This run uses the ASAP7 PDK with modified .lib files. The gates' delay, capacitance and power values were changed, so the results differ from those of the original ASAP7. The other PDK files (.lef, .gds, wire RC) are unchanged.

### src/rtl/ball_mover_if.sv
// Control/position bundle between the game logic and the ball mover.
interface ball_mover_if;
  logic       tick;
  logic       serve_req;
  logic [9:0] plat_x;
  logic       brick_hit;
  logic       game_over;
  logic [9:0] ball_x;
  logic [9:0] ball_y;
  logic       dir_x;
  logic       dir_y;
  logic       miss_pulse;
  logic       serving;

  modport master (
    output tick, serve_req, plat_x, brick_hit, game_over,
    input  ball_x, ball_y, dir_x, dir_y, miss_pulse, serving
  );

  modport slave (
    input  tick, serve_req, plat_x, brick_hit, game_over,
    output ball_x, ball_y, dir_x, dir_y, miss_pulse, serving
  );
endinterface

### src/rtl/ball_mover.sv
// Ball position generator: serve parking, launch delay, per-tick motion with
// wall/ceiling/platform bounces, brick flips and a bottom-exit miss pulse.
module ball_mover #(
  parameter int SCREEN_W    = 160,
  parameter int SCREEN_H    = 120,
  parameter int PLAT_Y      = 110,
  parameter int PLAT_W      = 16,
  parameter int SERVE_Y     = 100,
  parameter int SERVE_DELAY = 60
) (
  input  logic         clk,
  input  logic         reset,
  ball_mover_if.slave  bus
);

  localparam int SERVE_X = SCREEN_W / 2;

  typedef enum logic [2:0] {
    S_SERVE, S_DELAY, S_MOVE, S_OUT, S_HALT
  } state_t;

  state_t     state, next_state;
  logic [9:0] x_q, y_q;
  logic       dx_q, dy_q;
  logic [9:0] cnt_q;
  logic       pend_q;

  logic [10:0] track_sum;
  logic [9:0]  track_x;
  logic        dy_eff;
  logic        plat_hit;
  logic [9:0]  nx, ny;
  logic        ndx, ndy;
  logic        hit_bottom;

  // Serve position follows the platform centre, clamped to the right edge.
  always_comb begin
    track_sum = {1'b0, bus.plat_x} + 11'(PLAT_W / 2);
    track_x   = (track_sum > 11'(SCREEN_W - 1)) ? 10'(SCREEN_W - 1) : track_sum[9:0];
  end

  always_comb begin
    dy_eff     = dy_q ^ (pend_q | bus.brick_hit);
    plat_hit   = ({1'b0, x_q} >= {1'b0, bus.plat_x}) &&
                 ({1'b0, x_q} <= ({1'b0, bus.plat_x} + 11'(PLAT_W - 1)));
    nx         = x_q;
    ndx        = dx_q;
    ny         = y_q;
    ndy        = dy_eff;
    hit_bottom = 1'b0;

    if (dx_q && (x_q == 10'(SCREEN_W - 1))) begin
      ndx = 1'b0;
    end else if (!dx_q && (x_q == 10'd0)) begin
      ndx = 1'b1;
    end else if (dx_q) begin
      nx = x_q + 10'd1;
    end else begin
      nx = x_q - 10'd1;
    end

    if (!dy_eff && (y_q == 10'd0)) begin
      ndy = 1'b1;
    end else if (dy_eff && (y_q == 10'(PLAT_Y - 1)) && plat_hit) begin
      ndy = 1'b0;
    end else if (dy_eff && (y_q == 10'(SCREEN_H - 1))) begin
      hit_bottom = 1'b1;
    end else if (dy_eff) begin
      ny = y_q + 10'd1;
    end else begin
      ny = y_q - 10'd1;
    end
  end

  always_ff @(posedge clk) begin
    if (reset) state <= S_SERVE;
    else       state <= next_state;
  end

  always_comb begin
    next_state = state;
    if (bus.game_over) begin
      next_state = S_HALT;
    end else begin
      case (state)
        S_SERVE: if (bus.serve_req) next_state = S_DELAY;
        S_DELAY: if (bus.tick && (cnt_q == 10'd1)) next_state = S_MOVE;
        S_MOVE:  if (bus.tick && hit_bottom) next_state = S_OUT;
        S_OUT:   next_state = S_SERVE;
        default: next_state = S_HALT;
      endcase
    end
  end

  always_comb begin
    bus.serving    = (state == S_SERVE) || (state == S_DELAY);
    bus.miss_pulse = (state == S_OUT);
    bus.ball_x     = x_q;
    bus.ball_y     = y_q;
    bus.dir_x      = dx_q;
    bus.dir_y      = dy_q;
  end

  // game_over freezes every register; HALT itself holds everything too.
  always_ff @(posedge clk) begin
    if (reset) begin
      x_q    <= 10'(SERVE_X);
      y_q    <= 10'(SERVE_Y);
      dx_q   <= 1'b1;
      dy_q   <= 1'b0;
      cnt_q  <= 10'd0;
      pend_q <= 1'b0;
    end else if (!bus.game_over) begin
      case (state)
        S_SERVE, S_DELAY, S_OUT: begin
          x_q    <= track_x;
          y_q    <= 10'(SERVE_Y);
          dx_q   <= 1'b1;
          dy_q   <= 1'b0;
          pend_q <= 1'b0;
          if (state == S_SERVE && bus.serve_req) cnt_q <= 10'(SERVE_DELAY);
          else if (state == S_DELAY && bus.tick)  cnt_q <= cnt_q - 10'd1;
        end
        S_MOVE: begin
          if (bus.tick) begin
            x_q    <= nx;
            y_q    <= ny;
            dx_q   <= ndx;
            dy_q   <= ndy;
            pend_q <= 1'b0;
          end else if (bus.brick_hit) begin
            pend_q <= 1'b1;
          end
        end
        default: ;
      endcase
    end
  end

endmodule

### src/flat_wrapper.sv
// flat-port wrapper written by rule: the top's interface ports become plain ports
module ball_mover_flat 
#(
  parameter int SCREEN_W    = 160,
  parameter int SCREEN_H    = 120,
  parameter int PLAT_Y      = 110,
  parameter int PLAT_W      = 16,
  parameter int SERVE_Y     = 100,
  parameter int SERVE_DELAY = 60
)
  (clk, reset, bus_tick, bus_serve_req, bus_plat_x, bus_brick_hit, bus_game_over, bus_ball_x, bus_ball_y, bus_dir_x, bus_dir_y, bus_miss_pulse, bus_serving);
  ball_mover_if bus_i ();
  input  logic clk;
  input  logic reset;
  input wire logic [$bits(bus_i.tick)-1:0] bus_tick;
  input wire logic [$bits(bus_i.serve_req)-1:0] bus_serve_req;
  input wire logic [$bits(bus_i.plat_x)-1:0] bus_plat_x;
  input wire logic [$bits(bus_i.brick_hit)-1:0] bus_brick_hit;
  input wire logic [$bits(bus_i.game_over)-1:0] bus_game_over;
  output wire logic [$bits(bus_i.ball_x)-1:0] bus_ball_x;
  output wire logic [$bits(bus_i.ball_y)-1:0] bus_ball_y;
  output wire logic [$bits(bus_i.dir_x)-1:0] bus_dir_x;
  output wire logic [$bits(bus_i.dir_y)-1:0] bus_dir_y;
  output wire logic [$bits(bus_i.miss_pulse)-1:0] bus_miss_pulse;
  output wire logic [$bits(bus_i.serving)-1:0] bus_serving;
  assign bus_i.tick = bus_tick;
  assign bus_i.serve_req = bus_serve_req;
  assign bus_i.plat_x = bus_plat_x;
  assign bus_i.brick_hit = bus_brick_hit;
  assign bus_i.game_over = bus_game_over;
  assign bus_ball_x = bus_i.ball_x;
  assign bus_ball_y = bus_i.ball_y;
  assign bus_dir_x = bus_i.dir_x;
  assign bus_dir_y = bus_i.dir_y;
  assign bus_miss_pulse = bus_i.miss_pulse;
  assign bus_serving = bus_i.serving;
  ball_mover #(.SCREEN_W(SCREEN_W), .SCREEN_H(SCREEN_H), .PLAT_Y(PLAT_Y), .PLAT_W(PLAT_W), .SERVE_Y(SERVE_Y), .SERVE_DELAY(SERVE_DELAY)) u_core (.clk(clk), .reset(reset), .bus(bus_i));
endmodule
### config.mk
export PLATFORM = asap7
export DESIGN_NAME = ball_mover_flat
export DESIGN_NICKNAME = d
export VERILOG_FILES = /design/src/rtl/ball_mover_if.sv /design/src/rtl/ball_mover.sv /design/src/flat_wrapper.sv
export SDC_FILE = /design/constraint.sdc
export NUM_CORES = 1
export LEC_CHECK = 0
export CAP_MARGIN = 10
export CORE_ASPECT_RATIO = 2
export CORE_MARGIN = 2.5
export CORE_UTILIZATION = 45
export CORNER = WC
export DETAILED_ROUTE_END_ITERATION = 10
export DONT_BUFFER_PORTS = 1
export GPL_ROUTABILITY_DRIVEN = 0
export RECOVER_POWER = 100
export SETUP_SLACK_MARGIN = 15.0
export SKIP_CTS_REPAIR_TIMING = 1
export SLEW_MARGIN = 10
export SYNTH_ARGS = -nofsm -noshare
export SYNTH_HDL_FRONTEND = slang
export SYNTH_SLANG_ARGS = --single-unit
export TNS_END_PERCENT = 10
export WC_NLDM_LIB_FILES = /design/modified/asap7sc7p5t_AO_RVT_SS_nldm_211120.lib /design/modified/asap7sc7p5t_INVBUF_RVT_SS_nldm_220122.lib /design/modified/asap7sc7p5t_OA_RVT_SS_nldm_211120.lib /design/modified/asap7sc7p5t_SIMPLE_RVT_SS_nldm_211120.lib /design/modified/asap7sc7p5t_SEQ_RVT_SS_nldm_220123.lib
### constraint.sdc
# times in ps, capacitances in fF
create_clock -name clk -period 665 [get_ports clk]
set_input_delay 33.25 -clock clk [delete_from_list [all_inputs] [get_ports clk]]
set_output_delay 33.25 -clock clk [all_outputs]
set_load 5 [all_outputs]
### asap7_excerpts/config.mk
# From asap7/config.mk (excerpt)
# A value set with ?= is a default, which the design's own settings replace.
export DONT_USE_CELLS          = *x1p*_ASAP7* *xp*_ASAP7*
export DONT_USE_CELLS          += SDF* ICG*
export PLACE_DENSITY ?= 0.60
export MIN_ROUTING_LAYER       ?= M2
export MIN_CLK_ROUTING_LAYER   ?= M4
export MAX_ROUTING_LAYER       ?= M7
### asap7_excerpts/tech.lef
# From asap7/lef/asap7_tech_1x_201209.lef (excerpt)
LAYER M1
  TYPE ROUTING ;
  DIRECTION VERTICAL ;
  PITCH 0.036 ;
  WIDTH 0.018 ;
END M1
LAYER M2
  TYPE ROUTING ;
  DIRECTION HORIZONTAL ;
  WIDTH 0.018 ;
  PITCH 0.045 0.036 ;
END M2
LAYER M3
  TYPE ROUTING ;
  DIRECTION VERTICAL ;
  PITCH 0.036 ;
  WIDTH 0.018 ;
END M3
LAYER M4
  TYPE ROUTING ;
  DIRECTION HORIZONTAL ;
  PITCH 0.048 ;
  WIDTH 0.024 ;
END M4
LAYER M5
  TYPE ROUTING ;
  DIRECTION VERTICAL ;
  PITCH 0.048 ;
  WIDTH 0.024 ;
END M5
LAYER M6
  TYPE ROUTING ;
  DIRECTION HORIZONTAL ;
  PITCH 0.064 ;
  WIDTH 0.032 ;
END M6
LAYER M7
  TYPE ROUTING ;
  DIRECTION VERTICAL ;
  PITCH 0.064 ;
  WIDTH 0.032 ;
  TYPE ROUTING ;
  DIRECTION VERTICAL ;
END M7
# From asap7/lef/asap7sc7p5t_28_R_1x_220121a.lef (excerpt)
SITE asap7sc7p5t
  CLASS CORE ;
  SIZE 0.054 BY 0.270 ;
END asap7sc7p5t
### asap7_excerpts/setRC.tcl
# From asap7/setRC.tcl (excerpt)
# Resistance in kohm and capacitance in fF, per um of wire. Final timing uses extracted values instead.
set_layer_rc -layer M2 -resistance 4.62311E-02 -capacitance 1.84542E-01
set_layer_rc -layer M3 -resistance 3.63251E-02 -capacitance 1.53955E-01
set_layer_rc -layer M4 -resistance 2.03083E-02 -capacitance 1.89434E-01
set_layer_rc -layer M5 -resistance 1.93005E-02 -capacitance 1.71593E-01
set_layer_rc -layer M6 -resistance 1.18619E-02 -capacitance 1.76146E-01
set_layer_rc -layer M7 -resistance 1.25311E-02 -capacitance 1.47030E-01
set_wire_rc -signal -resistance 3.23151E-02 -capacitance 1.73323E-01
set_wire_rc -clock -resistance 5.13971E-02 -capacitance 1.44549E-01
### asap7_excerpts/modified/cells.lib
/* modified .lib (not the original values) */
/* An excerpt, not the whole library; the values are the modified ones that the flow read. It holds,
   for a selection of cell families, the type with the most total area after synthesis of the first
   run. It also covers part of the worst setup path after layout of the first run. Some of that
   path's arcs have their delay table, with only the index points near the path's slews and loads.
   Where several tables fit an arc's edges, the slowest sets its delay; tables that set no delay on
   this path are left out. The other tables are samples, cut to their first index points. All files
   have the units and conditions of the first. Everything else is left out. */
/* /design/modified/asap7sc7p5t_AO_RVT_SS_nldm_211120.lib (modified) */
library (asap7sc7p5t_AO_RVT_SS_nldm_211120) {
  delay_model : table_lookup;
  capacitive_load_unit (1,ff);
  leakage_power_unit : "1pW";
  time_unit : "1ps";
  voltage_unit : "1V";
  nom_voltage : 0.63;
  lu_table_template (delay_template_7x7_x1) {
    variable_1 : input_net_transition;
    variable_2 : total_output_net_capacitance;
  }
  power_lut_template (power_template_7x7_x1) {
    variable_1 : input_transition_time;
    variable_2 : total_output_net_capacitance;
  }
  cell (AO21x1_ASAP7_75t_R) {
    area : 0.08748;
    leakage_power () {
      value : 590.361;
    }
    pin (Y) {
      direction : output;
      function : "(A1 * A2) + (B)";
      timing () {
        related_pin : "A2";
        timing_sense : positive_unate;
        timing_type : combinational;
        cell_fall (delay_template_7x7_x1) {
          index_1 ("20, 40");
          index_2 ("0.72, 1.44");
          values ( \
            "44.1469, 50.323", \
            "51.9105, 58.0048" \
          );
        }
      }
      internal_power () {
        related_pin : "B";
        when : "(!A1 * !A2)";
        rise_power (power_template_7x7_x1) {
          index_1 ("5, 10, 20");
          index_2 ("0.72, 1.44");
          values ( \
            "0.0718336, 0.0741901", \
            "0.0697529, 0.0722005", \
            "0.0659271, 0.0680928" \
          );
        }
      }
    }
    pin (A1) {
      direction : input;
      capacitance : 0.483636;
      rise_capacitance : 0.483636;
      fall_capacitance : 0.476636;
    }
    pin (A2) {
      direction : input;
      capacitance : 0.496557;
      rise_capacitance : 0.496333;
      fall_capacitance : 0.496557;
    }
    pin (B) {
      direction : input;
      capacitance : 0.497393;
      rise_capacitance : 0.493821;
      fall_capacitance : 0.497393;
    }
  }
  cell (AO22x1_ASAP7_75t_R) {
    area : 0.13122;
    pin (Y) {
      direction : output;
      function : "(A1 * A2) + (B1 * B2)";
      timing () {
        related_pin : "B2";
        timing_sense : positive_unate;
        timing_type : combinational;
        when : "(!A1 * A2 * B1)";
        cell_fall (delay_template_7x7_x1) {
          index_1 ("80, 160");
          index_2 ("0.72, 1.44, 2.88");
          values ( \
            "76.6004, 83.6334, 95.4797", \
            "94.9616, 102.43, 114.456" \
          );
        }
      }
    }
    pin (A1) {
      direction : input;
      capacitance : 0.32657;
      rise_capacitance : 0.32657;
      fall_capacitance : 0.325256;
    }
    pin (A2) {
      direction : input;
      capacitance : 0.357838;
      rise_capacitance : 0.355606;
      fall_capacitance : 0.357838;
    }
    pin (B1) {
      direction : input;
      capacitance : 0.347621;
      rise_capacitance : 0.347621;
      fall_capacitance : 0.343124;
    }
    pin (B2) {
      direction : input;
      capacitance : 0.371658;
      rise_capacitance : 0.371658;
      fall_capacitance : 0.371486;
    }
  }
}
/* /design/modified/asap7sc7p5t_INVBUF_RVT_SS_nldm_220122.lib (modified) */
library (asap7sc7p5t_INVBUF_RVT_SS_nldm_211120) {
  lu_table_template (delay_template_7x7_x1) {
    variable_1 : input_net_transition;
    variable_2 : total_output_net_capacitance;
  }
  cell (BUFx2_ASAP7_75t_R) {
    area : 0.0729;
    leakage_power () {
      value : 1074.96;
    }
    pin (Y) {
      direction : output;
      function : "A";
      timing () {
        related_pin : "A";
        timing_sense : positive_unate;
        timing_type : combinational;
        cell_rise (delay_template_7x7_x1) {
          index_1 ("5, 10, 20");
          index_2 ("1.44, 2.88, 5.76");
          values ( \
            "26.6037, 32.3782, 42.9083", \
            "28.6716, 34.4719, 44.8936", \
            "32.5877, 38.3357, 48.8755" \
          );
        }
      }
    }
    pin (A) {
      direction : input;
      capacitance : 0.49637;
      rise_capacitance : 0.49637;
      fall_capacitance : 0.496248;
    }
  }
  cell (INVx1_ASAP7_75t_R) {
    area : 0.04374;
    leakage_power () {
      value : 396.008;
    }
    pin (Y) {
      direction : output;
      function : "!A";
      timing () {
        related_pin : "A";
        timing_sense : negative_unate;
        timing_type : combinational;
        cell_rise (delay_template_7x7_x1) {
          index_1 ("5, 10");
          index_2 ("0.72, 1.44");
          values ( \
            "10.1348, 14.9158", \
            "11.9396, 16.7536" \
          );
        }
      }
    }
    pin (A) {
      direction : input;
      capacitance : 0.491951;
      rise_capacitance : 0.491951;
      fall_capacitance : 0.491395;
    }
  }
}
/* /design/modified/asap7sc7p5t_OA_RVT_SS_nldm_211120.lib (modified) */
library (asap7sc7p5t_OA_RVT_SS_nldm_211120) {
  lu_table_template (delay_template_7x7_x1) {
    variable_1 : input_net_transition;
    variable_2 : total_output_net_capacitance;
  }
  cell (OA21x2_ASAP7_75t_R) {
    area : 0.10206;
    leakage_power () {
      value : 1372.62;
    }
    pin (Y) {
      direction : output;
      function : "(A1 * B) + (A2 * B)";
      timing () {
        related_pin : "A1";
        timing_sense : positive_unate;
        timing_type : combinational;
        cell_rise (delay_template_7x7_x1) {
          index_1 ("40, 80");
          index_2 ("1.44, 2.88");
          values ( \
            "29.6227, 33.7139", \
            "37.0015, 41.1721" \
          );
        }
      }
      timing () {
        related_pin : "B";
        timing_sense : positive_unate;
        timing_type : combinational;
        when : "(A1 * !A2)";
        cell_rise (delay_template_7x7_x1) {
          index_1 ("10, 20");
          index_2 ("2.88, 5.76, 11.52");
          values ( \
            "27.3479, 34.5407, 48.0106", \
            "29.1326, 36.3276, 49.795" \
          );
        }
      }
    }
    pin (A1) {
      direction : input;
      capacitance : 0.523265;
      rise_capacitance : 0.518498;
      fall_capacitance : 0.523265;
    }
    pin (A2) {
      direction : input;
      capacitance : 0.553782;
      rise_capacitance : 0.553782;
      fall_capacitance : 0.552988;
    }
    pin (B) {
      direction : input;
      capacitance : 0.54224;
      rise_capacitance : 0.54224;
      fall_capacitance : 0.536058;
    }
  }
}
/* /design/modified/asap7sc7p5t_SIMPLE_RVT_SS_nldm_211120.lib (modified) */
library (asap7sc7p5t_SIMPLE_RVT_SS_nldm_211120) {
  lu_table_template (delay_template_7x7_x1) {
    variable_1 : input_net_transition;
    variable_2 : total_output_net_capacitance;
  }
  power_lut_template (power_template_7x7_x1) {
    variable_1 : input_transition_time;
    variable_2 : total_output_net_capacitance;
  }
  cell (AND3x1_ASAP7_75t_R) {
    area : 0.08748;
    leakage_power () {
      value : 874.524;
    }
    pin (Y) {
      direction : output;
      function : "(A * B * C)";
      timing () {
        related_pin : "A";
        timing_sense : positive_unate;
        timing_type : combinational;
        cell_rise (delay_template_7x7_x1) {
          index_1 ("5, 10");
          index_2 ("0.72, 1.44, 2.88");
          values ( \
            "27.5085, 32.5128, 41.1943", \
            "28.5469, 33.5216, 42.228" \
          );
        }
      }
    }
    pin (A) {
      direction : input;
      capacitance : 0.455394;
      rise_capacitance : 0.454048;
      fall_capacitance : 0.455394;
    }
    pin (B) {
      direction : input;
      capacitance : 0.42424;
      rise_capacitance : 0.42424;
      fall_capacitance : 0.416647;
    }
    pin (C) {
      direction : input;
      capacitance : 0.423585;
      rise_capacitance : 0.423585;
      fall_capacitance : 0.414524;
    }
  }
  cell (MAJx2_ASAP7_75t_R) {
    area : 0.13122;
    leakage_power () {
      value : 1937.27;
    }
    pin (Y) {
      direction : output;
      function : "(A * B) + (A * C) + (B * C)";
      timing () {
        related_pin : "A";
        timing_sense : positive_unate;
        timing_type : combinational;
        cell_rise (delay_template_7x7_x1) {
          index_1 ("5, 10, 20");
          index_2 ("1.44, 2.88");
          values ( \
            "32.9784, 39.1035", \
            "34.5648, 40.6728", \
            "37.8898, 43.9844" \
          );
        }
      }
    }
    pin (A) {
      direction : input;
      capacitance : 0.472498;
      rise_capacitance : 0.472255;
      fall_capacitance : 0.472498;
    }
    pin (B) {
      direction : input;
      capacitance : 0.889296;
      rise_capacitance : 0.882155;
      fall_capacitance : 0.889296;
    }
    pin (C) {
      direction : input;
      capacitance : 0.750228;
      rise_capacitance : 0.750228;
      fall_capacitance : 0.748777;
    }
  }
  cell (NAND2x1_ASAP7_75t_R) {
    area : 0.08748;
    leakage_power () {
      value : 703.731;
    }
    pin (Y) {
      direction : output;
      function : "(!A) + (!B)";
      timing () {
        related_pin : "A";
        timing_sense : negative_unate;
        timing_type : combinational;
        cell_rise (delay_template_7x7_x1) {
          index_1 ("5, 10");
          index_2 ("0.72, 1.44");
          values ( \
            "16.002, 21.076", \
            "17.7597, 22.8772" \
          );
        }
      }
    }
    pin (A) {
      direction : input;
      capacitance : 0.693674;
      rise_capacitance : 0.693674;
      fall_capacitance : 0.669315;
    }
    pin (B) {
      direction : input;
      capacitance : 0.693333;
      rise_capacitance : 0.693264;
      fall_capacitance : 0.693333;
    }
  }
  cell (NOR2x1_ASAP7_75t_R) {
    area : 0.08748;
    leakage_power () {
      value : 676.265;
    }
    pin (Y) {
      direction : output;
      function : "(!A * !B)";
      timing () {
        related_pin : "A";
        timing_sense : negative_unate;
        timing_type : combinational;
        cell_rise (delay_template_7x7_x1) {
          index_1 ("5, 10, 20");
          index_2 ("0.72, 1.44");
          values ( \
            "14.7814, 19.7105", \
            "16.5114, 21.4771", \
            "19.5063, 24.5091" \
          );
        }
      }
    }
    pin (A) {
      direction : input;
      capacitance : 0.761566;
      rise_capacitance : 0.739605;
      fall_capacitance : 0.761566;
    }
    pin (B) {
      direction : input;
      capacitance : 0.77408;
      rise_capacitance : 0.77408;
      fall_capacitance : 0.772684;
    }
  }
  cell (OR3x1_ASAP7_75t_R) {
    area : 0.08748;
    leakage_power () {
      value : 624.905;
    }
    pin (Y) {
      direction : output;
      function : "(A) + (B) + (C)";
      timing () {
        related_pin : "A";
        timing_sense : positive_unate;
        timing_type : combinational;
        cell_rise (delay_template_7x7_x1) {
          index_1 ("5, 10");
          index_2 ("0.72, 1.44");
          values ( \
            "16.3632, 20.5085", \
            "17.8466, 22.0124" \
          );
        }
      }
    }
    pin (A) {
      direction : input;
      capacitance : 0.400901;
      rise_capacitance : 0.400901;
      fall_capacitance : 0.40036;
    }
    pin (B) {
      direction : input;
      capacitance : 0.372959;
      rise_capacitance : 0.368146;
      fall_capacitance : 0.372959;
    }
    pin (C) {
      direction : input;
      capacitance : 0.37334;
      rise_capacitance : 0.366818;
      fall_capacitance : 0.37334;
    }
  }
  cell (XNOR2x2_ASAP7_75t_R) {
    area : 0.16038;
    leakage_power () {
      value : 1541.58;
    }
    pin (Y) {
      direction : output;
      function : "(A * B) + (!A * !B)";
      timing () {
        related_pin : "A";
        timing_sense : positive_unate;
        timing_type : combinational;
        when : "B";
        cell_rise (delay_template_7x7_x1) {
          index_1 ("5, 10");
          index_2 ("1.44, 2.88, 5.76");
          values ( \
            "38.6711, 45.8078, 58.1389", \
            "40.276, 47.4152, 59.7475" \
          );
        }
      }
      internal_power () {
        related_pin : "B";
        when : "!A";
        rise_power (power_template_7x7_x1) {
          index_1 ("5, 10, 20");
          index_2 ("1.44, 2.88");
          values ( \
            "0.318815, 0.323364", \
            "0.315898, 0.320351", \
            "0.31302, 0.317499" \
          );
        }
      }
    }
    pin (A) {
      direction : input;
      capacitance : 0.775884;
      rise_capacitance : 0.775184;
      fall_capacitance : 0.775884;
    }
    pin (B) {
      direction : input;
      capacitance : 0.73856;
      rise_capacitance : 0.73856;
      fall_capacitance : 0.665337;
    }
  }
}
/* /design/modified/asap7sc7p5t_SEQ_RVT_SS_nldm_220123.lib (modified) */
library (asap7sc7p5t_SEQ_RVT_SS_nldm_220123) {
  lu_table_template (delay_template_7x7) {
    variable_1 : input_net_transition;
    variable_2 : total_output_net_capacitance;
  }
  power_lut_template (passive_power_template_7x1) {
    variable_1 : input_transition_time;
  }
  cell (DFFHQNx1_ASAP7_75t_R) {
    area : 0.2916;
    leakage_power () {
      value : 1227.81;
    }
    pin (QN) {
      direction : output;
      function : "IQN";
      timing () {
        related_pin : "CLK";
        timing_sense : non_unate;
        timing_type : rising_edge;
        cell_fall (delay_template_7x7) {
          index_1 ("20, 40, 80, 160");
          index_2 ("5.76, 11.52");
          values ( \
            "88.406, 112.383", \
            "93.6682, 117.688", \
            "101.848, 125.877", \
            "113.336, 137.392" \
          );
        }
      }
    }
    pin (CLK) {
      direction : input;
      capacitance : 0.437705;
      rise_capacitance : 0.437636;
      fall_capacitance : 0.437705;
      internal_power () {
        when : "(!D * !QN)";
        fall_power (passive_power_template_7x1) {
          index_1 ("5, 10");
          values ( \
            "0.379094, 0.377327" \
          );
        }
      }
    }
    pin (D) {
      direction : input;
      capacitance : 0.514231;
      rise_capacitance : 0.514231;
      fall_capacitance : 0.508284;
    }
    ff (IQN,IQNN) {
      clocked_on : "CLK";
      next_state : "!D";
    }
  }
}
(results with the modified .lib)
# [The excerpt's cells in the synthesized netlist of the first run]
[synth_cells_by_type] cell_type="DFFHQNx1" n=36 total_area_um2=10.498
[synth_cells_by_type] cell_type="XNOR2x2" n=31 total_area_um2=4.972
[synth_cells_by_type] cell_type="AO21x1" n=40 total_area_um2=3.499
[synth_cells_by_type] cell_type="OA21x2" n=33 total_area_um2=3.368
[synth_cells_by_type] cell_type="AND3x1" n=26 total_area_um2=2.274
[synth_cells_by_type] cell_type="INVx1" n=50 total_area_um2=2.187
[synth_cells_by_type] cell_type="NAND2x1" n=20 total_area_um2=1.750
[synth_cells_by_type] cell_type="BUFx2" n=23 total_area_um2=1.677
[synth_cells_by_type] cell_type="OR3x1" n=15 total_area_um2=1.312
[synth_cells_by_type] cell_type="NOR2x1" n=13 total_area_um2=1.137
[synth_cells_by_type] cell_type="AO22x1" n=5 total_area_um2=0.656
[synth_cells_by_type] cell_type="MAJx2" n=4 total_area_um2=0.525
[synth_cells_by_type] cell_type="types not in the excerpt (30)" n=148 total_area_um2=17.656
[synth_cells_by_type] cell_type="all cells" n=444 total_area_um2=51.511

# [Worst setup path after layout of the first run, arc by arc]
# Extracted parasitics: loads include the wires, and delays are computed at the effective capacitance, not at the whole load.
[layout_path_start] path_kind="register to register" launch_clock_arrival_ps=89.1
[layout_path_arcs] cell_type="DFFHQNx1" pins="CLK -> QN" edge_in_out="rise -> fall" input_wire_delay_ps=0.0 input_slew_ps=40.3 fanout=13 output_load_fF=8.23 arc_delay_ps=103.7
[layout_path_arcs] cell_type="AO22x1" pins="B2 -> Y" edge_in_out="fall -> fall" input_wire_delay_ps=0.8 input_slew_ps=84.2 fanout=2 output_load_fF=1.43 arc_delay_ps=84.5
[layout_path_arcs] cell_type="AO221x2" pins="C -> Y" edge_in_out="fall -> fall" input_wire_delay_ps=0.2 input_slew_ps=35.3 fanout=1 output_load_fF=0.72 arc_delay_ps=78.9
[layout_path_arcs] cell_type="AO21x1" pins="A1 -> Y" edge_in_out="fall -> fall" input_wire_delay_ps=0.1 input_slew_ps=26.6 fanout=1 output_load_fF=1.03 arc_delay_ps=51.2
[layout_path_arcs] cell_type="AO21x1" pins="A2 -> Y" edge_in_out="fall -> fall" input_wire_delay_ps=0.2 input_slew_ps=24.7 fanout=1 output_load_fF=0.99 arc_delay_ps=48.3
[layout_path_arcs] cell_type="AOI21x1" pins="A2 -> Y" edge_in_out="fall -> rise" input_wire_delay_ps=0.1 input_slew_ps=24.0 fanout=2 output_load_fF=1.22 arc_delay_ps=31.0
[layout_path_arcs] cell_type="OA21x2" pins="A1 -> Y" edge_in_out="rise -> rise" input_wire_delay_ps=0.1 input_slew_ps=43.5 fanout=1 output_load_fF=0.71 arc_delay_ps=28.2
[layout_path_arcs] cell_type="OA21x2" pins="B -> Y" edge_in_out="rise -> rise" input_wire_delay_ps=0.1 input_slew_ps=10.3 fanout=11 output_load_fF=7.80 arc_delay_ps=38.8
[layout_path_arcs] cell_type="AO21x1" pins="B -> Y" edge_in_out="rise -> rise" input_wire_delay_ps=1.4 input_slew_ps=46.8 fanout=1 output_load_fF=0.48 arc_delay_ps=41.0
[layout_path_arcs] cell_type="AO32x1" pins="A3 -> Y" edge_in_out="rise -> rise" input_wire_delay_ps=0.0 input_slew_ps=23.3 fanout=1 output_load_fF=0.57 arc_delay_ps=48.7
[layout_capture] t_arrival_ps=646.3 required_ps=736.7 slack_ps=90.4

(results with the modified .lib)
==> impl_metrics.json, run 1 <==
{
  "yosys.area.top_type": "DFFHQNx1",
  "overflow": 0,
  "cts_max_path_buffers": 2,
  "fin_crit_ps": 575,
  "path_max_fanout": 13,
  "io_pins": 40,
  "numPortBuffers": 0,
  "multiInputGateArea_sq_um": 35.9,
  "critPathRequiredTime_ps": 737,
  "wire_per_inst_um": 2.37,
  "slowest_stage": "DFFHQNx1",
  "synth-seq-area-share": 0.204,
  "start_kind": "register",
  "grt_pass1_wl_um": 1920,
  "yosys_warnings": 1,
  "initialDrtViolationCount": 130,
  "drtPass1Iterations": 3,
  "track_usage": 0.0586,
  "vias": 4022,
  "synthCells": 444,
  "status": "finished clean",
  "dieArea_sq_um": 253,
  "ir_drop_mv": 0.943,
  "synth.distinct_cells": 42,
  "start_util": 0.462,
  "setup_tns_ps": 0,
  "cts_root_buf": "BUFx4",
  "worstSkewPairLatency_ps": 89,
  "ant_nets": 0,
  "die_w_um": 12.6,
  "criticalPathCategory": "reg2reg",
  "ys_ff_latch": 36,
  "grt_max_degree": 22,
  "endpoint_kind": "register",
  "drive_gt1_frac": 0.349,
  "seqCellArea_sq_um": 10.5,
  "worst_slack_ps": 90.4,
  "synthTopCellsByArea": "DFFHQNx1 20%, XNOR2x2 9.7%, AO21x1 6.8%",
  "syn_nets": 462,
  "critPathMostFrequentCell": "AO21x1",
  "worstHoldPathCells": 3,
  "cts.htree.levels": 2,
  "worst_pin_slew_ps": 235,
  "period_share": 0.864,
  "diodes": 0,
  "skew_ps": 4.88,
  "syn_to_final_growth_pct": 5.83,
  "critical_path.cell_chain": "AO22x1, AO221x2, AO21x1, AO21x1, AOI21x1, OA21x2, OA21x2, AO21x1, AO32x1",
  "finalSetupViolCount": 0,
  "slew_violations": 0,
  "place_ws_ps": 96.4,
  "post-synth-top-area-fraction": 0.204,
  "clkTransAtPathRegs_ps": 40,
  "rsz0062_at_grt": "no",
  "fill_cells": 633,
  "crit_arrival_ps": 646,
  "drc_errors": 0,
  "syn_area_per_cell_sq_um": 0.116,
  "synth_area_sq_um": 51.5,
  "dp_hpwl_um": 1000,
  "numCtsBuffers": 5,
  "p_leak_nw": 319,
  "maxCapViolations": 0,
  "viasPerCell": 7.30,
  "reg2reg_depth": 9,
  "cp_slowest_stage_delay_ps": 104,
  "row_count": 55,
  "cts_sinks": 36,
  "fmax_mhz": 1740,
  "cts_tree": "built",
  "grt_pass1_vias": 3721,
  "fin_nets": 458,
  "hold_class": "in2reg",
  "hold_violations": 0,
  "die-height_um": 20.1,
  "core-area_sq_um": 111,
  "wirelength_um": 1310,
  "slew_headroom": 0.265,
  "power_per_cell_area_nw_per_um2": 2210
}
-- sequential cells by signal, indices dropped and copies added (netlist names) --
signal / cells
u_core.bus.ball_y: 10
u_core.pend_q: 1
u_core.bus.dir_y: 1
u_core.bus.dir_x: 1
u_core.bus.ball_x: 10
u_core.state: 3
u_core.cnt_q: 10
-- metal layers --
metal  vias up  routed length (um)  part of all wire  GRT usage
M3         190                 785              0.60      0.148
M4          37                  88             0.067     0.0159
M7           -                   0                 0          0
M2        2228                 383              0.29     0.0923
M5           0                  50             0.038     0.0216
M6           0                   0                 0          0
M1        1567                   -                 -          -
-- critical path: cells and delay by family, from the launching register on --
| kind | cells | cell delay (ps) |
|---|---|---|
| compound gates | 9 | 450 |
| flops | 1 | 104 |
-- cell usage after synthesis (all sizes together) --
cell and count:
BUF 33, AO32 6, OA211 9, NOR3 2, OAI22 2, OR5 10, OR3 15, INV 50
DFFHQN 36, AND2 22, XNOR2 31, OA222 1, OA21 33, AND4 12, AO221 3, OR2 9
OA31 1, AND5 11, OR4 11, OA22 3, AO21 40, AND3 26, OAI21 10, NOR2 13
NAND2 20, AO22 5, FA 2, AOI211 4, NAND3 2, AOI21 9, XOR2 8, MAJ 4
AOI22 1
-- cells by family (layout without fill, tap and decap cells) --
kind of cell             count (synthesis)  in the layout  synth area share
AO/OA/AOI/OAI                          127            127             0.270
flip-flops                              36             36             0.204
XOR/XNOR                                39             39             0.121
buffers and inverters                   83             80            0.0999
AND/OR/NAND/NOR                        153            153             0.287
adder cells (fa/ha/maj)                  6              6            0.0181
-- final timing paths --
check,slack [ps],start,endpoint
max,90,u_core.bus.ball_x[3],u_core.bus.ball_y[9]
max reg2reg,90,u_core.bus.ball_x[3],u_core.bus.ball_y[9]
min reg2reg,83,u_core.state[2],u_core.state[1]
min,1,reset,u_core.bus.ball_y[2]
-- final cells by class --
type / count / area share
multi-input combinational: 325 / 0.658
tap: 110 / 0.0588
clock buffer: 6 / 0.0174
inverter: 50 / 0.0401
sequential: 36 / 0.193
timing repair buffer: 22 / 0.0302
clock inverter: 2 / 0.00294
-- stage by stage --
step                utilization  hold WS (ps)  total power [mW]  cell area (sq um)  std cells
CTS                       0.480         -66.0             0.120               53.5        536
global placement          0.470          33.8            0.0840               52.4        528
finish                    0.489          1.12             0.121               54.5        551
global route              0.489         0.346             0.125               54.5        551
detailed placement        0.470          34.2            0.0843               52.4        528
floorplan                     -          50.4            0.0834               51.5        444
-- cells in the final DEF, fill, tap and decap left out, types with 5 or more instances in the layout --
cell       n
AND4x1    12
NOR2x1    13
AND2x2    21
AO21x1    40
XOR2x2     8
XNOR2x2   31
OR4x1     11
AND3x1    26
AO32x1     6
AO22x1     5
BUFx2     19
DFFHQNx1  36
AND5x1    11
AOI21x1    9
OR5x1      8
OR2x2      7
NAND2x1   20
INVx1     50
BUFx4      5
OA21x2    33
OA211x2    9
OAI21x1   10
OR3x1     15
-- report_power, final --
group,switching (mW),internal [mW]
combinational,0.0171,0.0180
clock,0.0190,0.0174
sequential,0.00391,0.0450
(Power assumes the default switching activity.)
==> run 2, diff against run 1 <==
Settings changed: CORE_ASPECT_RATIO 2 to 1.1, REMOVE_ABC_BUFFERS set to 1.
(results with the modified .lib)
==> impl_metrics.json, run 2 (synthesis gave the netlist of run 1 again) <==
{
  "status": "finished clean",
  "cp.depth": 9,
  "grt_pass1_vias": 3438,
  "worstSkewPairLatency_ps": 90,
  "fin_hold_ws_ps": 1.34,
  "stdcell_area_sq_um": 53.6,
  "layout_common_cells": "50 x INVx1, 40 x AO21x1, 36 x DFFHQNx1",
  "vias": 3984,
  "maxCapViolations": 0,
  "viasPerCell": 7.65,
  "syn_to_final_growth_pct": 4.13,
  "row_count": 40,
  "path_max_fanout": 11,
  "critPathRequiredTime_ps": 749,
  "initialDrtViolationCount": 67,
  "rsz0062_at_grt": "no",
  "core-area_sq_um": 110,
  "endpoint_kind": "register",
  "cp_top_family": "compound AO/OA/AOI/OAI gates",
  "criticalPathCategory": "reg2reg",
  "worstHoldPathCells": 3,
  "ant_nets": 0,
  "dpl_cell_area_sq_um": 51.5,
  "grt_pass1_wl_um": 1730,
  "critical_path.cell_chain": "INVx1, AO21x1, OA211x2, OAI21x1, AO32x1, AO21x1, OA21x2, AO21x1, AO32x1",
  "fin_nets": 458,
  "numPortBuffers": 0,
  "track_usage": 0.0535,
  "dp_hpwl_um": 868,
  "fin_crit_ps": 574,
  "worst_pin_slew_ps": 232,
  "fmax_mhz": 1740,
  "fin_util": 0.489,
  "setup_tns_ps": 0,
  "dieArea_sq_um": 247,
  "cts_sinks": 36,
  "die_w_um": 15.2,
  "slowest_stage": "DFFHQNx1",
  "drc_errors": 0,
  "power_per_cell_area_nw_per_um2": 2230,
  "crit_arrival_ps": 659,
  "die-height_um": 16.2,
  "period_share": 0.864,
  "slew_violations": 0,
  "hold_violations": 0,
  "drive_gt1_frac": 0.349,
  "ir_drop_mv": 1.45,
  "reg2reg_depth": 9,
  "critPathMostFrequentCell": "AO21x1",
  "grt_max_degree": 23,
  "diodes": 0,
  "hold_class": "in2reg",
  "slew_headroom": 0.274,
  "start_util": 0.470,
  "clkTransAtPathRegs_ps": 41,
  "wirelength_um": 1170,
  "overflow": 0,
  "skew_ps": 6.39,
  "finalSetupViolCount": 0,
  "cp.buffers_inverters": 1,
  "cts.htree.levels": 2,
  "total_power_mw": 0.120,
  "cts_tree": "built",
  "drtPass1Iterations": 2,
  "io_pins": 40,
  "fill_cells": 622,
  "final_common_cell": "INVx1",
  "numCtsBuffers": 5,
  "wire_per_inst_um": 2.24,
  "p_leak_nw": 318,
  "cts_root_buf": "BUFx4",
  "cp_slowest_stage_delay_ps": 95,
  "start_kind": "register",
  "cts_max_path_buffers": 2
}
run 2: metal layers:
metal / wire length [um] / up-vias / global-route usage
M1: - / 1567 / -
M2: 454 / 2216 / 0.112
M3: 583 / 178 / 0.109
M4: 103 / 23 / 0.0224
M5: 26 / 0 / 0.0158
M6: 0 / 0 / 0
M7: 0 / - / 0
run 2: area by class of cell:
type	count	area, sq um	share of cell area
Tap cell	80	2.33	0.0435
Timing Repair Buffer	22	1.65	0.0307
Clock inverter	2	0.160	0.00299
Clock buffer	6	0.948	0.0177
Multi-Input combinational cell	325	35.9	0.669
Inverter	50	2.19	0.0408
Sequential cell	36	10.5	0.196
run 2: through the flow:
stage | worst slack, ps | std cells
6_report | 90.6 | 521
5_1_grt | 76.6 | 521
4_1_cts | 94.1 | 506
3_5_place_dp | 101 | 498
3_3_place_gp | 106 | 498
2_1_floorplan | 20.2 | 411
run 2: where the power goes:
| part | switching [mW] | internal [mW] |
|---|---|---|
| Clock | 0.0186 | 0.0174 |
| Sequential | 0.00366 | 0.0450 |
| Combinational | 0.0166 | 0.0180 |
run 2: worst paths after layout:
path                            slack (ps)                   end                 start
worst max register to register          91  u_core.bus.ball_y[9]  u_core.bus.ball_x[2]
worst min register to register          84       u_core.state[1]       u_core.state[2]
worst max-delay path                    91  u_core.bus.ball_y[9]  u_core.bus.ball_x[2]
worst min-delay path                     1  u_core.bus.ball_y[2]                 reset
run 2: worst reg2reg max path, stage by stage, from the launching register on:
cell      delay [ps]
DFFHQNx1          95
INVx1             87
AO21x1            61
OA211x2           31
OAI21x1           12
AO32x1            66
AO21x1            56
OA21x2            42
AO21x1            53
AO32x1            65
==> run 3, diff against run 2 <==
Settings changed: ABC_AREA set to 1.
(results with the modified .lib)
==> impl_metrics.json, run 3 <==
{
  "status": "finished clean",
  "grt_max_degree": 19,
  "overflow": 0,
  "clkTransAtPathRegs_ps": 36,
  "grt_use_m3": 0.117,
  "synth.distinct_cells": 32,
  "cts_root_buf": "BUFx4",
  "ys.flop_type": "DFFHQNx1",
  "worst_pin_slew_ps": 183,
  "synthCells": 571,
  "p_sw_mw": 0.0565,
  "synth_area_sq_um": 58.5,
  "synthTopCellsByArea": "DFFHQNx1 18%, OAI21x1 15%, INVx1 9.2%",
  "ir_drop_mv": 2.28,
  "yosys.area.top_type": "DFFHQNx1",
  "start_kind": "register",
  "criticalPathCategory": "reg2reg",
  "seq_power_share": 0.376,
  "m2_usage": 0.117,
  "power_per_cell_area_nw_per_um2": 2250,
  "slew_headroom": 0.429,
  "wire_per_inst_um": 1.88,
  "drc_errors": 0,
  "r2r_end": "u_core.bus.ball_y[5]",
  "synth.top_cells.by_count": "123 x INVx1, 74 x OAI21x1, 55 x NAND2x1, 41 x AO21x1, 37 x AND3x1",
  "clkPwrFrac": 0.196,
  "fin_crit_ps": 612,
  "fmax_mhz": 1630,
  "diodes": 0,
  "worstHoldPathCells": 3,
  "start_util": 0.466,
  "critical_path.cell_chain": "INVx1, AO21x1, NAND2x1, BUFx2, AND4x1, OR2x2, INVx1, OAI21x1, INVx3, OAI21x1, INVx1, OAI21x1",
  "dieArea_sq_um": 269,
  "cp_slowest_stage_delay_ps": 91,
  "viasPerCell": 6.67,
  "initialDrtViolationCount": 43,
  "setup_tns_ps": 0,
  "rsz0062_at_grt": "no",
  "worstSkewPairLatency_ps": 89,
  "die_w_um": 15.9,
  "final_common_cell": "INVx1",
  "drive_gt1_frac": 0.199,
  "maxCapViolations": 0,
  "dp_hpwl_um": 1020,
  "critPathRequiredTime_ps": 741,
  "cts_tree": "built",
  "p_comb_frac": 0.429,
  "worst_slack_ps": 53.1,
  "grt_pass1_wl_um": 1980,
  "slowest_stage": "NAND2x1",
  "numPortBuffers": 0,
  "core-area_sq_um": 125,
  "grt-busiest-layer": "M3",
  "path_max_fanout": 14,
  "period_share": 0.920,
  "p_int_mw": 0.0793,
  "wirelength_um": 1230,
  "reg2reg_depth": 12,
  "die-height_um": 17.0,
  "drtPass1Iterations": 3,
  "async_flop_share": 0,
  "io_pins": 40,
  "syn_area_per_cell_sq_um": 0.102,
  "ant_nets": 0,
  "skew_ps": 5.88,
  "track_usage": 0.0559,
  "hold_path_startpoint": "bus_plat_x[0]",
  "cts_max_path_buffers": 2,
  "numCtsBuffers": 5,
  "finalSetupViolCount": 0,
  "hold_class": "in2reg",
  "cts_sinks": 36,
  "synth-seq-area-share": 0.180,
  "sw_frac_of_total": 0.415,
  "hold_violations": 0,
  "post-synth-top-area-fraction": 0.180,
  "slew_violations": 0,
  "crit_arrival_ps": 688,
  "grt_pass1_vias": 4047,
  "ys_ff_latch": 36,
  "gr-usage-m4": 0.0280,
  "hold_end": "u_core.bus.ball_x[0]",
  "layout_common_cells": "131 x INVx1, 74 x OAI21x1, 55 x NAND2x1",
  "syn_to_final_growth_pct": 3.49,
  "p_leak_nw": 345,
  "r2r_start": "u_core.bus.dir_y",
  "fin_nets": 586,
  "endpoint_kind": "register",
  "yosys_warnings": 1,
  "place_ws_ps": 90.8,
  "vias": 4371,
  "row_count": 43,
  "cts.htree.levels": 2,
  "yosysMostFrequentCell": "INVx1",
  "reg2reg_slack_ps": 53
}
[run 3: cell count changes after synthesis, moves of 11 or more]
cell     previous run  this run
OAI21x1            10        74
NAND2x1            20        55
INVx1              50       123
OA21x2             33        16
NOR2x1             13        25
XNOR2x2            31         9
AND3x1             26        37
[run 3: cell type report]
| class | instances | area, sq um |
|---|---|---|
| tap | 86 | 2.51 |
| timing repair buffer | 16 | 1.20 |
| clock inverter | 3 | 0.204 |
| fill | 722 | 64.9 |
| sequential | 36 | 10.5 |
| clock buffer | 5 | 0.510 |
| inverter | 133 | 5.89 |
| multi-input combinational | 376 | 39.7 |
[run 3: power groups by stage]
stage	Sequential, mW	Clock, mW	Combinational, mW
floorplan	0.0523	0	0.0513
detailed placement	0.0529	0	0.0582
global placement	0.0529	0	0.0579
finish	0.0511	0.0266	0.0583
CTS	0.0512	0.0274	0.0584
global route	0.0515	0.0288	0.0621
[run 3: worst max path at each step]
stage / from / endpoint / slack [ps] / cells after the start
detailed placement: u_core.bus.dir_y / u_core.bus.ball_y[9] / 91 / 13
global placement: u_core.bus.dir_y / u_core.bus.ball_y[9] / 98 / 13
global route: u_core.bus.dir_y / u_core.bus.ball_y[9] / 30 / 13
finish: u_core.bus.dir_y / u_core.bus.ball_y[5] / 53 / 12
CTS: u_core.bus.dir_y / u_core.bus.ball_y[9] / 87 / 13
floorplan: u_core.state[1] / u_core.bus.ball_x[9] / 65 / 9
[run 3: metrics by stage]
stage	power [mW]	cell area (sq um)	util	std cells	hold WS, ps
final	0.136	60.5	0.483	655	1.15
after detailed placement	0.111	59.6	0.475	641	48.4
after floorplan	0.104	56.2	-	545	46.2
after CTS	0.137	60.3	0.481	649	-51.3
after global routing	0.142	60.5	0.483	655	0.770
after global placement	0.111	59.6	0.475	641	47.4
[run 3: kinds of logic after synthesis]
logic type	count (synthesis)	share of synthesized area
fa+ha+maj	2	0.00698
compound gates	159	0.301
xor+xnor	26	0.0713
simple gates	189	0.300
flops	36	0.180
buf+inv	159	0.141
[run 3: metal layers]
layer  up-vias  routed length, um  share of wire
M1        1814                  -              -
M2        2336                454           0.37
M6           0                  0              0
M5           0                 14          0.011
M7           -                  0              0
M3         197                618           0.50
M4          24                143           0.12
[run 3: worst max-delay path: cells and delay by family, from the launching register on]
kind | cells | cell delay (ps)
buffers and inverters | 5 | 210
and+or+nand+nor | 3 | 172
AOI/OAI and AO/OA | 4 | 147
DFF | 1 | 64
